This run uses the ASAP7 PDK with modified .lib files. The gates' delay, capacitance and power values were changed, so the results differ from those of the original ASAP7. The other PDK files (.lef, .gds, wire RC) are unchanged.

## src/rtl/pc_fetch_pkg.sv

```systemverilog
// pc_fetch_pkg: shared state type, width helpers and parameter checks for the fetch controller
package pc_fetch_pkg;

    typedef enum logic [1:0] {IDLE, FETCH, HALT, ERR} state_t;

    function automatic int step_of(input int inst_w);
        return inst_w / 8;
    endfunction

    function automatic int align_of(input int inst_w);
        return inst_w == 64 ? 3 : inst_w == 32 ? 2 : inst_w == 16 ? 1 : 0;
    endfunction

    function automatic bit params_ok(input int addr_w, input int inst_w, input logic [63:0] reset_vec);
        return (inst_w == 8 || inst_w == 16 || inst_w == 32 || inst_w == 64)
            && addr_w > align_of(inst_w)
            && (reset_vec & 64'(step_of(inst_w) - 1)) == 64'd0;
    endfunction

endpackage

```

## src/rtl/pc_next_sel.sv

```systemverilog
// pc_next_sel: combinational next-state / next-PC selection and output-latch controls
module pc_next_sel
    import pc_fetch_pkg::*;
#(
    parameter int ADDR_W = 32,
    parameter int INST_W = 32
) (
    input  state_t            state,
    input  logic [ADDR_W-1:0] pc,
    input  logic              stall,
    input  logic              branch,
    input  logic [ADDR_W-1:0] target,
    input  logic              halt,
    input  logic              ack,
    output logic              req,
    output state_t            state_d,
    output logic [ADDR_W-1:0] pc_d,
    output logic              accept,
    output logic              clr_valid,
    output logic              set_misalign
);

    localparam logic [ADDR_W-1:0] STEP = ADDR_W'(step_of(INST_W));
    localparam logic [ADDR_W-1:0] MASK = ADDR_W'(step_of(INST_W) - 1);

    logic live;
    logic misaligned;

    // ERR freezes everything; branch beats halt beats stall beats ack
    always_comb begin
        live = state != ERR;
        misaligned = (target & MASK) != '0;
        req = state == FETCH && !stall;
        accept = req && ack && !branch && !halt;
        set_misalign = live && branch && misaligned;
        clr_valid = (live && (branch || halt)) || (req && !ack);
        pc_d = !live ? pc : (branch && !misaligned) ? target : accept ? pc + STEP : pc;
        state_d = !live ? ERR
                : branch ? (misaligned ? ERR : FETCH)
                : halt ? HALT
                : state == IDLE ? FETCH
                : state;
    end

endmodule

```

## src/rtl/pc_fetch_ctrl.sv

```systemverilog
// pc_fetch_ctrl: program counter and request/ack instruction-fetch front end of the pipeline
module pc_fetch_ctrl
    import pc_fetch_pkg::*;
#(
    parameter int                ADDR_W    = 32,
    parameter int                INST_W    = 32,
    parameter logic [ADDR_W-1:0] RESET_VEC = '0
) (
    input  logic              i_clk,
    input  logic              i_rst,
    input  logic              i_stall,
    input  logic              i_branch,
    input  logic [ADDR_W-1:0] i_target,
    input  logic              i_halt,
    output logic              o_imem_req,
    output logic [ADDR_W-1:0] o_imem_addr,
    input  logic              i_imem_ack,
    input  logic [INST_W-1:0] i_imem_data,
    output logic [INST_W-1:0] o_inst,
    output logic [ADDR_W-1:0] o_inst_pc,
    output logic              o_inst_valid,
    output logic              o_misalign
);

    if (!params_ok(ADDR_W, INST_W, 64'(RESET_VEC))) begin : g_bad_params
        $error("pc_fetch_ctrl: illegal ADDR_W/INST_W/RESET_VEC combination");
    end

    state_t            state;
    state_t            state_d;
    logic [ADDR_W-1:0] pc;
    logic [ADDR_W-1:0] pc_d;
    logic              accept;
    logic              clr_valid;
    logic              set_misalign;

    pc_next_sel #(
        .ADDR_W(ADDR_W),
        .INST_W(INST_W)
    ) u_next_sel (
        .state       (state),
        .pc          (pc),
        .stall       (i_stall),
        .branch      (i_branch),
        .target      (i_target),
        .halt        (i_halt),
        .ack         (i_imem_ack),
        .req         (o_imem_req),
        .state_d     (state_d),
        .pc_d        (pc_d),
        .accept      (accept),
        .clr_valid   (clr_valid),
        .set_misalign(set_misalign)
    );

    assign o_imem_addr = pc;

    always_ff @(posedge i_clk or posedge i_rst) begin
        if (i_rst) begin
            state        <= IDLE;
            pc           <= RESET_VEC;
            o_inst       <= '0;
            o_inst_pc    <= '0;
            o_inst_valid <= 1'b0;
            o_misalign   <= 1'b0;
        end else begin
            state <= state_d;
            pc    <= pc_d;
            if (accept) begin
                o_inst    <= i_imem_data;
                o_inst_pc <= pc;
            end
            o_inst_valid <= accept | (o_inst_valid & ~clr_valid);
            o_misalign   <= o_misalign | set_misalign;
        end
    end

endmodule

```

## config.mk

```make
export PLATFORM = asap7
export DESIGN_NAME = pc_fetch_ctrl
export DESIGN_NICKNAME = d
export VERILOG_FILES = /design/src/rtl/pc_fetch_pkg.sv /design/src/rtl/pc_next_sel.sv /design/src/rtl/pc_fetch_ctrl.sv
export SDC_FILE = /design/constraint.sdc
export NUM_CORES = 1
export LEC_CHECK = 0
export BC_NLDM_LIB_FILES = /design/modified/asap7sc7p5t_AO_RVT_FF_nldm_211120.lib /design/modified/asap7sc7p5t_INVBUF_RVT_FF_nldm_220122.lib /design/modified/asap7sc7p5t_OA_RVT_FF_nldm_211120.lib /design/modified/asap7sc7p5t_SIMPLE_RVT_FF_nldm_211120.lib /design/modified/asap7sc7p5t_SEQ_RVT_FF_nldm_220123.lib
export BUFFER_PORTS_ARGS = -buffer_cell BUFx3_ASAP7_75t_R
export CAP_MARGIN = 20
export CORE_ASPECT_RATIO = 1.2
export CORE_MARGIN = 2
export CORE_UTILIZATION = 40
export CORNER = BC
export DETAILED_ROUTE_END_ITERATION = 8
export MAX_ROUTING_LAYER = M5
export PLACE_DENSITY = 0.62
export SKIP_CTS_REPAIR_TIMING = 1
export SYNTH_ARGS = -nofsm -noshare
export SYNTH_HDL_FRONTEND = slang
export SYNTH_SLANG_ARGS = --single-unit
```

## constraint.sdc

```tcl
# times in ps, capacitances in fF
create_clock -name i_clk -period 215 [get_ports i_clk]
set_input_delay 10.75 -clock i_clk [delete_from_list [all_inputs] [get_ports i_clk]]
set_output_delay 10.75 -clock i_clk [all_outputs]
set_load 0.5 [all_outputs]
```

## asap7_excerpts/config.mk

```make
# Excerpt of asap7/config.mk
# The design's config.mk overrides what is set with ?=.
export DONT_USE_CELLS          = *x1p*_ASAP7* *xp*_ASAP7*
export DONT_USE_CELLS          += SDF* ICG*
export IO_PLACER_H             ?= M4
export IO_PLACER_V             ?= M5
export MIN_ROUTING_LAYER       ?= M2
export MIN_CLK_ROUTING_LAYER   ?= M4
export MAX_ROUTING_LAYER       ?= M7
```

## asap7_excerpts/tech.lef

```lef
# Excerpt of asap7/lef/asap7_tech_1x_201209.lef
LAYER M1
  TYPE ROUTING ;
  DIRECTION VERTICAL ;
  PITCH 0.036 ;
  WIDTH 0.018 ;
END M1
LAYER M2
  TYPE ROUTING ;
  DIRECTION HORIZONTAL ;
  WIDTH 0.018 ;
  PITCH 0.045 0.036 ;
END M2
LAYER M3
  TYPE ROUTING ;
  DIRECTION VERTICAL ;
  PITCH 0.036 ;
  WIDTH 0.018 ;
END M3
LAYER M4
  TYPE ROUTING ;
  DIRECTION HORIZONTAL ;
  PITCH 0.048 ;
  WIDTH 0.024 ;
END M4
LAYER M5
  TYPE ROUTING ;
  DIRECTION VERTICAL ;
  PITCH 0.048 ;
  WIDTH 0.024 ;
END M5
LAYER M6
  TYPE ROUTING ;
  DIRECTION HORIZONTAL ;
  PITCH 0.064 ;
  WIDTH 0.032 ;
END M6
LAYER M7
  TYPE ROUTING ;
  DIRECTION VERTICAL ;
  PITCH 0.064 ;
  WIDTH 0.032 ;
  TYPE ROUTING ;
  DIRECTION VERTICAL ;
END M7
# Excerpt of asap7/lef/asap7sc7p5t_28_R_1x_220121a.lef
SITE asap7sc7p5t
  CLASS CORE ;
  SIZE 0.054 BY 0.270 ;
END asap7sc7p5t
```

## asap7_excerpts/setRC.tcl

```tcl
# Excerpt of asap7/setRC.tcl
# kohm/um and fF/um, for estimates until the routed wires are extracted.
set_layer_rc -layer M2 -resistance 4.62311E-02 -capacitance 1.84542E-01
set_layer_rc -layer M3 -resistance 3.63251E-02 -capacitance 1.53955E-01
set_layer_rc -layer M4 -resistance 2.03083E-02 -capacitance 1.89434E-01
set_layer_rc -layer M5 -resistance 1.93005E-02 -capacitance 1.71593E-01
set_layer_rc -layer M6 -resistance 1.18619E-02 -capacitance 1.76146E-01
set_layer_rc -layer M7 -resistance 1.25311E-02 -capacitance 1.47030E-01
set_wire_rc -signal -resistance 3.23151E-02 -capacitance 1.73323E-01
set_wire_rc -clock -resistance 5.13971E-02 -capacitance 1.44549E-01
```

## asap7_excerpts/modified/cells.lib

```liberty
/* Modified .lib (not the original ASAP7 values) */
/* Excerpt of the modified library that the flow read. It holds, for a selection of cell families,
   the type with the most instances after synthesis (run 1). It also covers part of the worst setup
   path after layout (run 1). Delay tables are given for some arcs of that path, cut to the rows and
   columns near its slews and loads. Where several tables fit an arc's edges, the slowest sets its
   delay; tables that set no delay on this path are left out. Further tables are examples, with
   their first few index points only. Units and nominal conditions, the same in each file, are given
   once. Other cells, attributes and tables are omitted. */
/* /design/modified/asap7sc7p5t_AO_RVT_FF_nldm_211120.lib (modified) */
library (asap7sc7p5t_AO_RVT_FF_nldm_211120) {
  delay_model : table_lookup;
  capacitive_load_unit (1,ff);
  leakage_power_unit : "1pW";
  time_unit : "1ps";
  voltage_unit : "1V";
  nom_voltage : 0.77;
  lu_table_template (delay_template_7x7_x1) {
    variable_1 : input_net_transition;
    variable_2 : total_output_net_capacitance;
  }
  cell (AO21x1_ASAP7_75t_R) {
    area : 0.08748;
    leakage_power () {
      value : 205.858;
    }
    pin (Y) {
      direction : output;
      function : "(A1 * A2) + (B)";
      timing () {
        related_pin : "B";
        timing_sense : positive_unate;
        timing_type : combinational;
        when : "(!A1 * A2)";
        cell_rise (delay_template_7x7_x1) {
          index_1 ("5, 10, 20, 40");
          index_2 ("0.72, 1.44");
          values ( \
            "8.2744, 9.98216", \
            "9.46544, 11.1507", \
            "11.1626, 12.8828", \
            "13.4359, 15.1636" \
          );
        }
      }
    }
    pin (A1) {
      direction : input;
      capacitance : 0.595208;
    }
    pin (A2) {
      direction : input;
      capacitance : 0.608806;
    }
    pin (B) {
      direction : input;
      capacitance : 0.609084;
    }
  }
}
/* /design/modified/asap7sc7p5t_INVBUF_RVT_FF_nldm_220122.lib (modified) */
library (asap7sc7p5t_INVBUF_RVT_FF_nldm_211120) {
  lu_table_template (delay_template_7x7_x1) {
    variable_1 : input_net_transition;
    variable_2 : total_output_net_capacitance;
  }
  power_lut_template (power_template_7x7_x1) {
    variable_1 : input_transition_time;
    variable_2 : total_output_net_capacitance;
  }
  cell (BUFx2_ASAP7_75t_R) {
    area : 0.0729;
    leakage_power () {
      value : 180.046;
    }
    pin (Y) {
      direction : output;
      function : "A";
    }
    pin (A) {
      direction : input;
      capacitance : 0.727073;
    }
  }
  cell (BUFx6f_ASAP7_75t_R) {
    area : 0.1458;
    pin (Y) {
      direction : output;
      function : "A";
      timing () {
        related_pin : "A";
        timing_sense : positive_unate;
        timing_type : combinational;
        cell_rise (delay_template_7x7_x1) {
          index_1 ("5, 10, 20");
          index_2 ("46.08, 92.16");
          values ( \
            "18.6861, 30.9377", \
            "19.5735, 31.8757", \
            "21.1201, 33.3619" \
          );
        }
      }
    }
    pin (A) {
      direction : input;
      capacitance : 1.67978;
    }
  }
  cell (INVx1_ASAP7_75t_R) {
    area : 0.04374;
    leakage_power () {
      value : 78.605;
    }
    pin (Y) {
      direction : output;
      function : "!A";
      timing () {
        related_pin : "A";
        timing_sense : negative_unate;
        timing_type : combinational;
        cell_rise (delay_template_7x7_x1) {
          index_1 ("20, 40");
          index_2 ("0.72, 1.44");
          values ( \
            "5.03808, 6.70167", \
            "6.71791, 8.924" \
          );
        }
      }
      internal_power () {
        related_pin : "A";
        rise_power (power_template_7x7_x1) {
          index_1 ("5, 10, 20");
          index_2 ("0.72, 1.44, 2.88");
          values ( \
            "0.176409, 0.181685, 0.186014", \
            "0.169851, 0.173027, 0.17624", \
            "0.172142, 0.173383, 0.174418" \
          );
        }
      }
    }
    pin (A) {
      direction : input;
      capacitance : 0.765762;
    }
  }
}
/* /design/modified/asap7sc7p5t_OA_RVT_FF_nldm_211120.lib (modified) */
library (asap7sc7p5t_OA_RVT_FF_nldm_211120) {
  lu_table_template (delay_template_7x7_x1) {
    variable_1 : input_net_transition;
    variable_2 : total_output_net_capacitance;
  }
  power_lut_template (power_template_7x7_x1) {
    variable_1 : input_transition_time;
    variable_2 : total_output_net_capacitance;
  }
  cell (OA21x2_ASAP7_75t_R) {
    area : 0.10206;
    leakage_power () {
      value : 320.845;
    }
    pin (Y) {
      direction : output;
      function : "(A1 * B) + (A2 * B)";
      timing () {
        related_pin : "A1";
        timing_sense : positive_unate;
        timing_type : combinational;
        cell_rise (delay_template_7x7_x1) {
          index_1 ("5, 10");
          index_2 ("1.44, 2.88");
          values ( \
            "11.9929, 13.9333", \
            "13.1135, 15.0544" \
          );
        }
      }
      internal_power () {
        related_pin : "B";
        when : "(!A1 * A2)";
        rise_power (power_template_7x7_x1) {
          index_1 ("5, 10");
          index_2 ("1.44, 2.88, 5.76");
          values ( \
            "0.296274, 0.309985, 0.325264", \
            "0.288223, 0.301024, 0.317115" \
          );
        }
      }
    }
    pin (A1) {
      direction : input;
      capacitance : 0.550338;
    }
    pin (A2) {
      direction : input;
      capacitance : 0.577156;
    }
    pin (B) {
      direction : input;
      capacitance : 0.566326;
    }
  }
}
/* /design/modified/asap7sc7p5t_SIMPLE_RVT_FF_nldm_211120.lib (modified) */
library (asap7sc7p5t_SIMPLE_RVT_FF_nldm_250407) {
  lu_table_template (delay_template_7x7) {
    variable_1 : input_net_transition;
    variable_2 : total_output_net_capacitance;
  }
  cell (AND2x2_ASAP7_75t_R) {
    area : 0.08748;
    cell_leakage_power : 161.759;
    leakage_power () {
      value : 161.759;
    }
    pin (Y) {
      direction : output;
      function : "(A * B)";
      timing () {
        related_pin : "B";
        timing_sense : positive_unate;
        timing_type : combinational;
        cell_rise (delay_template_7x7) {
          index_1 ("160, 320");
          index_2 ("1.44, 2.88");
          values ( \
            "24.8461, 27.0136", \
            "29.52, 31.9903" \
          );
        }
      }
    }
    pin (A) {
      direction : input;
      capacitance : 0.644701;
    }
    pin (B) {
      direction : input;
      capacitance : 0.657793;
    }
  }
  cell (AND5x2_ASAP7_75t_R) {
    area : 0.2916;
    pin (Y) {
      direction : output;
      function : "(A * B * C * D * E)";
      timing () {
        related_pin : "B";
        timing_sense : positive_unate;
        timing_type : combinational;
        cell_rise (delay_template_7x7) {
          index_1 ("5, 10");
          index_2 ("5.76, 11.52");
          values ( \
            "24.8196, 31.8164", \
            "25.6623, 32.6428" \
          );
        }
      }
    }
    pin (A) {
      direction : input;
      capacitance : 1.23876;
    }
    pin (B) {
      direction : input;
      capacitance : 1.184;
    }
    pin (C) {
      direction : input;
      capacitance : 1.22024;
    }
    pin (D) {
      direction : input;
      capacitance : 1.18228;
    }
    pin (E) {
      direction : input;
      capacitance : 1.16892;
    }
  }
  cell (NAND2x1_ASAP7_75t_R) {
    area : 0.08748;
    cell_leakage_power : 98.5808;
    leakage_power () {
      value : 98.5808;
    }
    pin (Y) {
      direction : output;
      function : "(!A) + (!B)";
      timing () {
        related_pin : "A";
        timing_sense : negative_unate;
        timing_type : combinational;
        cell_rise (delay_template_7x7) {
          index_1 ("5, 10, 20");
          index_2 ("0.72, 1.44");
          values ( \
            "7.057, 8.87905", \
            "8.54852, 10.3815", \
            "11.1878, 13.3687" \
          );
        }
      }
    }
    pin (A) {
      direction : input;
      capacitance : 1.24083;
    }
    pin (B) {
      direction : input;
      capacitance : 1.24263;
    }
  }
  cell (NOR2x1_ASAP7_75t_R) {
    area : 0.08748;
    cell_leakage_power : 91.7458;
    leakage_power () {
      value : 91.7458;
    }
    pin (Y) {
      direction : output;
      function : "(!A * !B)";
      timing () {
        related_pin : "A";
        timing_sense : negative_unate;
        timing_type : combinational;
        cell_rise (delay_template_7x7) {
          index_1 ("5, 10, 20");
          index_2 ("0.72, 1.44");
          values ( \
            "7.82545, 10.0042", \
            "9.23107, 11.4793", \
            "11.042, 13.7225" \
          );
        }
      }
    }
    pin (A) {
      direction : input;
      capacitance : 1.1766;
    }
    pin (B) {
      direction : input;
      capacitance : 1.19253;
    }
  }
  cell (OR2x2_ASAP7_75t_R) {
    area : 0.08748;
    cell_leakage_power : 162.334;
    leakage_power () {
      value : 162.334;
    }
    pin (Y) {
      direction : output;
      function : "(A) + (B)";
      timing () {
        related_pin : "A";
        timing_sense : positive_unate;
        timing_type : combinational;
        cell_rise (delay_template_7x7) {
          index_1 ("5, 10, 20");
          index_2 ("1.44, 2.88");
          values ( \
            "10.2843, 11.9801", \
            "11.408, 13.0994", \
            "13.5258, 15.2172" \
          );
        }
      }
    }
    pin (A) {
      direction : input;
      capacitance : 0.775061;
    }
    pin (B) {
      direction : input;
      capacitance : 0.772257;
    }
  }
  cell (TIEHIx1_ASAP7_75t_R) {
    area : 0.04374;
    cell_leakage_power : 1.27997;
    leakage_power () {
      value : 1.27997;
    }
    pin (H) {
      direction : output;
      function : "1";
    }
  }
}
/* /design/modified/asap7sc7p5t_SEQ_RVT_FF_nldm_220123.lib (modified) */
library (asap7sc7p5t_SEQ_RVT_FF_nldm_220123) {
  lu_table_template (delay_template_7x7) {
    variable_1 : input_net_transition;
    variable_2 : total_output_net_capacitance;
  }
  power_lut_template (passive_power_template_7x1) {
    variable_1 : input_transition_time;
  }
  cell (DFFASRHQNx1_ASAP7_75t_R) {
    area : 0.37908;
    leakage_power () {
      value : 482.398;
    }
    pin (QN) {
      direction : output;
      function : "IQN";
      timing () {
        related_pin : "CLK";
        timing_sense : non_unate;
        timing_type : rising_edge;
        cell_fall (delay_template_7x7) {
          index_1 ("10, 20, 40");
          index_2 ("2.88, 5.76, 11.52");
          values ( \
            "28.4938, 34.1757, 43.3415", \
            "30.1485, 35.8307, 44.9949", \
            "32.5897, 38.2765, 47.4463" \
          );
        }
      }
    }
    pin (CLK) {
      direction : input;
      capacitance : 0.593719;
      internal_power () {
        when : "(!D * !RESETN * !SETN * !QN)";
        rise_power (passive_power_template_7x1) {
          index_1 ("5, 10, 20");
          values ( \
            "0.384675, 0.379109, 0.373718" \
          );
        }
      }
    }
    pin (D) {
      direction : input;
      capacitance : 0.735646;
    }
    pin (RESETN) {
      direction : input;
      capacitance : 0.947433;
    }
    pin (SETN) {
      direction : input;
      capacitance : 1.37406;
    }
    ff (IQN,IQNN) {
      clear : "!SETN";
      clocked_on : "CLK";
      next_state : "!D";
      preset : "!RESETN";
    }
  }
}
```

# results with the modified .lib
=== Cells and area after synthesis (run 1), for the excerpt's cell types ===
{| class="wikitable"
|+ Cells by type
! cell type !! count !! area of all instances (um^2)
|-
| INVx1 || 104 || 4.549
|-
| DFFASRHQNx1 || 96 || 36.392
|-
| OA21x2 || 79 || 8.063
|-
| OR2x2 || 47 || 4.112
|-
| NAND2x1 || 35 || 3.062
|-
| BUFx2 || 34 || 2.479
|-
| AO21x1 || 28 || 2.449
|-
| NOR2x1 || 9 || 0.787
|-
| AND2x2 || 7 || 0.612
|-
| BUFx6f || 1 || 0.146
|-
| TIEHIx1 || 1 || 0.044
|-
| types not in the excerpt (20) || 101 || 11.489
|-
| all cells || 542 || 74.183
|}

=== Cell delays on the worst setup path of the routed design (run 1) ===
With extracted wires. A load is pins plus wire; the timer also models wire resistance, so a delay can differ from the table's value at that load.

* Path type: register to register
* Launch clock arrival: 29.6 ps

{| class="wikitable"
|+ Arc by arc
! cell type !! arc !! edges !! input wire delay (ps) !! input transition (ps) !! fanout !! load (fF) !! arc delay (ps) !! output arrival (ps)
|-
| DFFASRHQNx1 || CLK->QN || rise->fall || 0.0 || 13.8 || 5 || 4.23 || 31.5 || 61.1
|-
| INVx1 || A->Y || fall->rise || 0.6 || 21.1 || 1 || 1.22 || 6.3 || 68.0
|-
| AND5x2 || B->Y || rise->rise || 0.1 || 7.5 || 3 || 3.77 || 22.7 || 90.8
|-
| BUFx6f || A->Y || rise->rise || 0.3 || 14.6 || 92 || 84.79 || 11.2 || 102.4
|-
| AND2x2 || B->Y || rise->rise || 67.8 || 217.0 || 2 || 2.02 || 27.4 || 197.6
|-
| AO21x1 || B->Y || rise->rise || 0.1 || 11.3 || 1 || 0.93 || 10.2 || 207.8
|-
| OR2x2 || A->Y || rise->rise || 0.1 || 7.5 || 1 || 0.94 || 10.2 || 218.1
|}

* Data arrival time: 218.2 ps
* Required time: 235.5 ps
* Slack: 17.3 ps

# results with the modified .lib
==> qor.yml, run 1 <==
hold_class: "input port to register"
cp-start-kind: "register"
drc: 0
wl_mm: 1.96
required_ps: 235
cts_num_sinks: 96
cts_max_level: 3
setup_viol: 0
rsz0062_at_grt: "no"
ff2ff_path_depth: 6
hold_viol_final: 0
ios: 169
maxCapViolCount: 0
worstHoldStart: "i_target[25]"
relSlewSlack: 0.238
cts_root_buffer: "BUFx4"
r2r_end: "o_imem_addr[2]"
fp.coreArea_um2: 180
powerDensity_nw_per_um2: 14400
clk_path_buf_depth: 2
cts_tree: "done"
multi_input_area_um2: 30.7
num-fill-cells: 987
p_leak_nw: 127
slowest_delay_ps: 31
grt_max_degree: 93
post-place-ws_ps: 43.0
crit_slowest_cell: "DFFASRHQNx1"
synth_top_area_cell: "DFFASRHQNx1"
gp_congestion: 0.633
grt_pass1_vias: 5331
fin_crit_sh: 0.920
r2r-start: "state[0]"
die_area_um2: 311
dr_total_vias: 5950
vias_per_cell: 6.26
fin_skew_ps: 3.22
maxSlewViolCount: 0
ant_nets: 0
initial_core_util: 0.411
tns_ps: 0
clk_pin_slew_ps: 14
antennaDiodeCount: 0
worstSetupEndpointType: "register"
rows: 54
finalWorstSetupSlack_ps: 17.3
clock_latency_ps: 31
hpwl_mm: 1.47
fmax_ghz: 5.06
grt_pass1_wl_mm: 2.90
ys_types: 31
syn_avg_cell_area_um2: 0.137
path_max_fanout: 92
cp_num_buf_inv: 2
critPathKind: "register to register"
drt_iter0_markers: 105
r2r_slack_ps: 17
critPathTopFamily: "simple AND/OR/NAND/NOR gates"
hold_path_depth: 3
nets: 907
yosysSeqAreaShare: 0.491
die_w_um: 16.4
synth_area_um2: 74.2
syn_inst: 542
synth-seq-cells: 96
post_drt_wl_per_cell_um: 2.07
hold_end: "o_imem_addr[25]"
dr.pass1.iters: 4
area_delta_synth_final_pct: 34.5
synth_top_area_share: 0.491
io_buffers: 164
period_needed_ps: 198
ys_warn_count: 1
worstPathCellList: "INVx1 -> AND5x2 -> BUFx6f -> AND2x2 -> AO21x1 -> OR2x2"
drive_gt1_frac: 0.456
worst_pin_slew_ps: 244
outcome: "completed"
layout.area.seq_um2: 36.4
grt_util_all_layers: 0.0956
arrival_ps: 218
dieHeight_um: 18.9
numCtsBuffers: 9
synth.area.top_cells: "DFFASRHQNx1 49%, OA21x2 11%, INVx1 6.1%"
irDropWorstVdd_mv: 5.25
grt.overflow.total: 0
## tightest hold or removal path, stage by stage
cell and delay, ps:
BUFx3 6, AO32x1 10, AO22x1 11
## power breakdown
group	internal, mW	switching [mW]	total (mW)
combinational	0.210	0.120	0.331
clock	0.261	0.266	0.526
sequential	0.552	0.0243	0.576
## per-layer routing
layer	wire length, um	global-route usage	vias up
M4	238	0.0370	92
M1	-	-	2261
M2	737	0.160	3212
M5	94	0.0287	0
M7	0	-	-
M6	0	-	0
M3	893	0.136	385
## kinds of logic after synthesis
family	Yosys count	synth area share
AO/OA/AOI/OAI	155	0.225
flip-flops	96	0.491
AND/OR/NAND/NOR	150	0.187
other	2	0.00118
buffers and inverters	139	0.0967
## worst max-delay path by stage
| stage | start | end | slack, ps | depth (start not counted) |
|---|---|---|---|---|
| global route | state[0] | o_imem_addr[2] | 22 | 6 |
| floorplan | o_imem_addr[5] | o_imem_addr[23] | 65 | 6 |
| detailed placement | o_imem_addr[5] | o_imem_addr[23] | 43 | 5 |
| CTS | o_imem_addr[5] | o_imem_addr[22] | 41 | 5 |
| finish | state[0] | o_imem_addr[2] | 17 | 6 |
| global placement | o_imem_addr[5] | o_imem_addr[23] | 44 | 5 |
## cells in the final DEF (no fill, tap or decap), types with 2 or more instances in the layout
cell	instances
AND2x2	7
AND3x1	5
AND4x1	3
AO21x1	28
AO22x1	9
AO32x1	6
AOI21x1	8
AOI22x1	3
BUFx2	47
BUFx3	173
BUFx4	9
BUFx6f	2
BUFx8	3
DFFASRHQNx1	96
INVx1	103
NAND2x1	35
NOR2x1	9
NOR3x1	3
OA211x2	6
OA21x2	79
OA33x2	4
OAI21x1	7
OAI22x1	3
OR2x2	47
OR3x1	19
OR3x2	2
OR4x1	13
OR5x1	4
TIEHIx1	96
TIELOx1	4
## final cells by class
type,count,area share
inverters,104,0.0457
tie cells,100,0.0438
well taps,108,0.0316
clock buffers,13,0.0152
multi-input cells,305,0.308
flip-flops and latches,96,0.365
repair buffers,221,0.188
clock inverters,3,0.00292
## through the flow
step / cells / hold slack [ps] / utilization / area, um2 / total power [mW]
2_1_floorplan: 640 / 15.4 / - / 78.5 / 0.734
3_5_place_dp: 888 / 23.4 / 0.525 / 94.6 / 0.894
6_report: 950 / 1.13 / 0.553 / 99.8 / 1.43
4_1_cts: 904 / -9.50 / 0.535 / 96.4 / 1.42
5_1_grt: 950 / 0.00938 / 0.553 / 99.8 / 1.48
3_3_place_gp: 888 / 22.9 / 0.525 / 94.6 / 0.893
## synth_stat cells
cell and instances:
DFFASRHQNx1 96, AND3x1 5, AND2x2 7, AO32x1 6, NOR2x1 9, OR5x1 4, TIELOx1 1, OA211x2 6
NOR3x1 3, OAI21x1 7, OA33x2 4, OR3x1 19, OR2x2 47, OR3x2 2, OAI22x1 3, INVx1 104
BUFx6f 1, AND4x1 3, OR4x1 13, AO21x1 28, BUFx2 34, AOI221x1 1, TIEHIx1 1, AND5x1 2
NAND3x1 1, NAND2x1 35, OA21x2 79, AOI211x1 1, AOI21x1 8, AOI22x1 3, AO22x1 9
## registers in the layout, indices dropped and copies added (netlist names)
name	count
o_inst	32
o_inst_pc	30
o_misalign	1
state	2
o_inst_valid	1
o_imem_addr	30
No activity file was read; power rests on OpenSTA's default activity.
==> inputs of run 2 (changes only) <==
Settings changed: SETUP_SLACK_MARGIN set to 30.0.
# results with the modified .lib
==> qor.yml, run 2 (synthesis gave the netlist of run 1 again) <==
dp.cells: 888  # unchanged
outcome: "completed"  # unchanged
worstSetupEndpointType: "register"  # unchanged
numCtsBuffers: 9  # unchanged
dr.pass1.iters: 4  # unchanged
clk_path_buf_depth: 2  # unchanged
dr_total_vias: 5935  # was 5950
antennaDiodeCount: 0  # unchanged
path_max_fanout: 92  # unchanged
drc: 0  # unchanged
grt_pass1_vias: 5331  # unchanged
clk_pin_slew_ps: 14  # about the same
grt_max_degree: 93  # unchanged
wl_mm: 1.96  # about the same
rows: 54  # unchanged
crit_slowest_cell: "AND2x4"  # was DFFASRHQNx1
ios: 169  # unchanged
area_delta_synth_final_pct: 34.9  # was 34.5%
fp.coreArea_um2: 180  # unchanged
slowest_delay_ps: 36  # was 31 ps
arrival_ps: 220  # was 218 ps
mostFrequentLayoutCells: "175 x BUFx3, 103 x INVx1, 96 x DFFASRHQNx1, 96 x TIEHIx1, 79 x OA21x2"  # was 173 x BUFx3, 103 x INVx1, 96 x DFFASRHQNx1, 96 x TIEHIx1, 79 x OA21x2
gp_congestion: 0.633  # unchanged
die_w_um: 16.4  # unchanged
cts_num_sinks: 96  # unchanged
instances_no_fill: 952  # was 950
grt_pass1_wl_mm: 2.90  # unchanged
grt.overflow.total: 0  # unchanged
hold_class: "input port to register"  # unchanged
fmax_ghz: 5.19  # was 5.06 GHz
powerDensity_nw_per_um2: 14300  # was 14400 nW/um2
top_register: "o_inst"  # unchanged
initial_core_util: 0.411  # unchanged
rsz0062_at_grt: "no"  # unchanged
layout_commonest_cell: "BUFx3"  # unchanged
vias_per_cell: 6.23  # was 6.26
maxCapViolCount: 0  # unchanged
grt_util_all_layers: 0.0956  # unchanged
p_leak_nw: 128  # was 127 nW
cts_root_buffer: "BUFx4"  # unchanged
maxSlewViolCount: 0  # unchanged
hold_viol_final: 0  # unchanged
tns_ps: 0  # unchanged
critPathTopFamily: "simple AND/OR/NAND/NOR gates"  # unchanged
drt_iter0_markers: 86  # was 105
setup_viol: 0  # unchanged
irDropWorstVdd_mv: 5.25  # about the same
relSlewSlack: 0.273  # was 0.238
period_needed_ps: 193  # was 198 ps
cp_num_buf_inv: 2  # unchanged
dieHeight_um: 18.9  # unchanged
largest_reg_flops: 32  # unchanged
cts_tree: "done"  # unchanged
post_drt_wl_per_cell_um: 2.06  # was 2.07 um
cts_max_level: 3  # unchanged
die_area_um2: 311  # unchanged
critPathKind: "register to register"  # unchanged
worst_pin_slew_ps: 233  # was 244 ps
fin_skew_ps: 2.82  # was 3.22 ps
io_buffers: 164  # unchanged
nets: 909  # was 907
hpwl_mm: 1.47  # unchanged
worstPathCellList: "INVx1 -> AND5x2 -> BUFx10 -> AND2x4 -> AO21x1 -> OR2x2"  # was INVx1 -> AND5x2 -> BUFx6f -> AND2x2 -> AO21x1 -> OR2x2
ant_nets: 0  # unchanged
cp-start-kind: "register"  # unchanged
fin_crit_sh: 0.897  # was 0.920
clock_latency_ps: 30  # was 31 ps
required_ps: 242  # was 235 ps
drive_gt1_frac: 0.457  # was 0.456
run 2: final cells by class:
type                    instances  area (um2)
clock inverters                 3       0.292
fillers                       987        80.2
inverters                     104        4.56
well taps                     108        3.15
tie cells                     100        4.37
multi-input cells             305        30.8
flip-flops and latches         96        36.4
repair buffers                223        19.0
clock buffers                  13        1.52
run 2: worst min-delay path, cell delays in order:
cell	delay [ps]
BUFx3	6
AO32x1	10
AO22x1	11
run 2: power breakdown:
part	total, mW	switching (mW)	internal (mW)
clock	0.527	0.266	0.261
sequential	0.576	0.0245	0.552
combinational	0.330	0.120	0.210
run 2: through the flow:
stage               cell area (um2)  power (mW)  utilization  setup WS (ps)  hold WS (ps)
floorplan                      78.5       0.734            -           64.6          15.4
global placement               94.6       0.893        0.525           43.8          22.9
detailed placement             94.6       0.894        0.525           43.0          23.4
CTS                            96.4        1.42        0.535           40.9         -9.50
global route                    100        1.48        0.555           30.4       0.00938
finish                          100        1.43        0.555           22.2         0.790
run 2: path summary, 6_finish.rpt:
kind                         startpoint               to  slack [ps]  cells after the start
max in group asynchronous         i_rst       o_inst[28]         165                      3
min in group asynchronous         i_rst       o_inst[16]           2                      2
min                        i_target[25]  o_imem_addr[25]         0.8                      3
max                            state[0]   o_imem_addr[2]          22                      6
max reg2reg                    state[0]   o_imem_addr[2]          22                      6
min reg2reg                o_inst_pc[2]     o_inst_pc[2]          25                      1
run 2: routing by layer:
metal | part of all wire | vias to the layer above | GRT usage | wire [um]
M7 | 0 | - | - | 0
M4 | 0.12 | 91 | 0.0370 | 229
M6 | 0 | 0 | - | 0
M2 | 0.38 | 3203 | 0.160 | 746
M5 | 0.048 | 0 | 0.0287 | 95
M1 | - | 2265 | - | -
M3 | 0.45 | 376 | 0.136 | 891
==> inputs of run 3 (changes only) <==
Settings changed: CELL_PAD_IN_SITES_DETAIL_PLACEMENT set to 0, CELL_PAD_IN_SITES_GLOBAL_PLACEMENT set to 1, PLACE_DENSITY 0.62 to 0.77.
# results with the modified .lib
==> qor.yml, run 3 (synthesis gave the netlist of run 1 again) <==
die_area_um2: 311  # unchanged
grt_pass1_vias: 5358  # was 5331
powerDensity_nw_per_um2: 14600  # was 14300 nW/um2
worstSetupEndpointType: "register"  # unchanged
numCtsBuffers: 9  # unchanged
hold_class: "input port to async pin"  # was input port to register
largest_reg_flops: 32  # unchanged
stdcell_area_um2: 100  # about the same
crit_slowest_cell: "OR4x1"  # was AND2x4
period_needed_ps: 177  # was 193 ps
nets: 911  # was 909
critPathMostFrequentCell: "OR4x1"
drc: 0  # unchanged
antennaDiodeCount: 0  # unchanged
initial_core_util: 0.411  # unchanged
dr.pass1.iters: 4  # unchanged
top_register: "o_inst"  # unchanged
mostFrequentLayoutCells: "172 x BUFx3, 103 x INVx1, 96 x DFFASRHQNx1, 96 x TIEHIx1, 79 x OA21x2"  # was 175 x BUFx3, 103 x INVx1, 96 x DFFASRHQNx1, 96 x TIEHIx1, 79 x OA21x2
p_leak_nw: 128  # about the same
dieHeight_um: 18.9  # unchanged
grt_util_all_layers: 0.0980  # was 0.0956
grt_max_degree: 93  # unchanged
grt.overflow.total: 0  # unchanged
fin_skew_ps: 3.19  # was 2.82 ps
relSlewSlack: 0.672  # was 0.273
cp-start-kind: "register"  # unchanged
ant_nets: 0  # unchanged
slowest_delay_ps: 41  # was 36 ps
fin_crit_sh: 0.825  # was 0.897
tns_ps: 0  # unchanged
cts_num_sinks: 96  # unchanged
cts_max_level: 3  # unchanged
cts_root_buffer: "BUFx4"  # unchanged
worst_pin_slew_ps: 105  # was 233 ps
placed_area_um2: 94.5  # was 94.6 um2
dr_total_vias: 5998  # was 5935
io_buffers: 164  # unchanged
arrival_ps: 199  # was 220 ps
cp_num_buf_inv: 0  # was 2
path_max_fanout: 10  # was 92
wl_mm: 1.99  # was 1.96 mm
cts_tree: "done"  # unchanged
maxCapViolCount: 0  # unchanged
rsz0062_at_grt: "no"  # unchanged
grt_pass1_wl_mm: 2.96  # was 2.90 mm
vias_per_cell: 6.29  # was 6.23
area_delta_synth_final_pct: 35.3  # was 34.9%
drive_gt1_frac: 0.459  # was 0.457
maxSlewViolCount: 0  # unchanged
worstPathCellList: "OR4x1 -> OR4x1 -> OR3x2 -> NAND3x1 -> AND4x1"  # was INVx1 -> AND5x2 -> BUFx10 -> AND2x4 -> AO21x1 -> OR2x2
ios: 169  # unchanged
die_w_um: 16.4  # unchanged
hold_ws_ps: -0.703  # was 0.790 ps
hpwl_mm: 1.49  # was 1.47 mm
hold_viol_final: 2  # was 0
outcome: "finished with violations"  # was completed
post_drt_wl_per_cell_um: 2.08  # was 2.06 um
clk_path_buf_depth: 2  # unchanged
critPathTopFamily: "simple AND/OR/NAND/NOR gates"  # unchanged
clk_pin_slew_ps: 15  # was 14 ps
violations: "negative hold slack"
required_ps: 237  # was 242 ps
clock_latency_ps: 31  # was 30 ps
rows: 54  # unchanged
critPathKind: "register to register"  # unchanged
fp.coreArea_um2: 180  # unchanged
fmax_ghz: 5.64  # was 5.19 GHz
irDropWorstVdd_mv: 5.74  # was 5.25 mV
setup_viol: 0  # unchanged
layout_commonest_cell: "BUFx3"  # unchanged
gp_congestion: 0.606  # was 0.633
drt_iter0_markers: 127  # was 86
[run 3: final cells by class]
| type | instances | area, um2 |
|---|---|---|
| tap | 108 | 3.15 |
| timing repair buffer | 225 | 19.1 |
| clock inverter | 5 | 0.773 |
| inverter | 104 | 4.56 |
| multi-input combinational | 305 | 30.7 |
| clock buffer | 11 | 1.39 |
| sequential | 96 | 36.4 |
| tie | 100 | 4.37 |
| fill | 1022 | 79.9 |
[run 3: path summary, 6_finish.rpt]
kind | start | end | slack (ps) | cells past startpoint
min in group i_clk | i_target[27] | o_imem_addr[27] | -0.5 | 4
worst min-delay path | i_rst | o_inst[15] | -0.7 | 2
worst max-delay path | o_imem_addr[5] | o_imem_addr[21] | 38 | 5
worst max register to register | o_imem_addr[5] | o_imem_addr[21] | 38 | 5
max in group asynchronous | i_rst | o_inst_pc[19] | 151 | 3
worst min register to register | o_inst_pc[2] | o_inst_pc[2] | 25 | 1
[run 3: per-layer routing]
layer | wire (um) | global-route usage | part of all wire
M3 | 917 | 0.142 | 0.46
M6 | 0 | - | 0
M5 | 89 | 0.0278 | 0.045
M4 | 231 | 0.0343 | 0.12
M2 | 747 | 0.166 | 0.38
M7 | 0 | - | 0
[run 3: power by group]
part | internal [mW] | leakage [nW] | switching (mW)
registers | 0.551 | 25.4 | 0.0243
clock network | 0.264 | 3.47 | 0.294
logic | 0.212 | 99.0 | 0.121
total | 1.03 | 128 | 0.439
[run 3: through the flow]
| step | total power, mW | util | setup slack [ps] | std cells | hold WS [ps] |
|---|---|---|---|---|---|
| floorplan | 0.734 | - | 64.6 | 640 | 15.4 |
| global placement | 0.892 | 0.524 | 43.0 | 887 | 22.9 |
| global route | 1.51 | 0.557 | 34.8 | 954 | 0.00442 |
| CTS | 1.45 | 0.536 | 39.0 | 903 | -10.5 |
| detailed placement | 0.894 | 0.524 | 41.0 | 887 | 23.1 |
| finish | 1.47 | 0.557 | 37.6 | 954 | -0.703 |
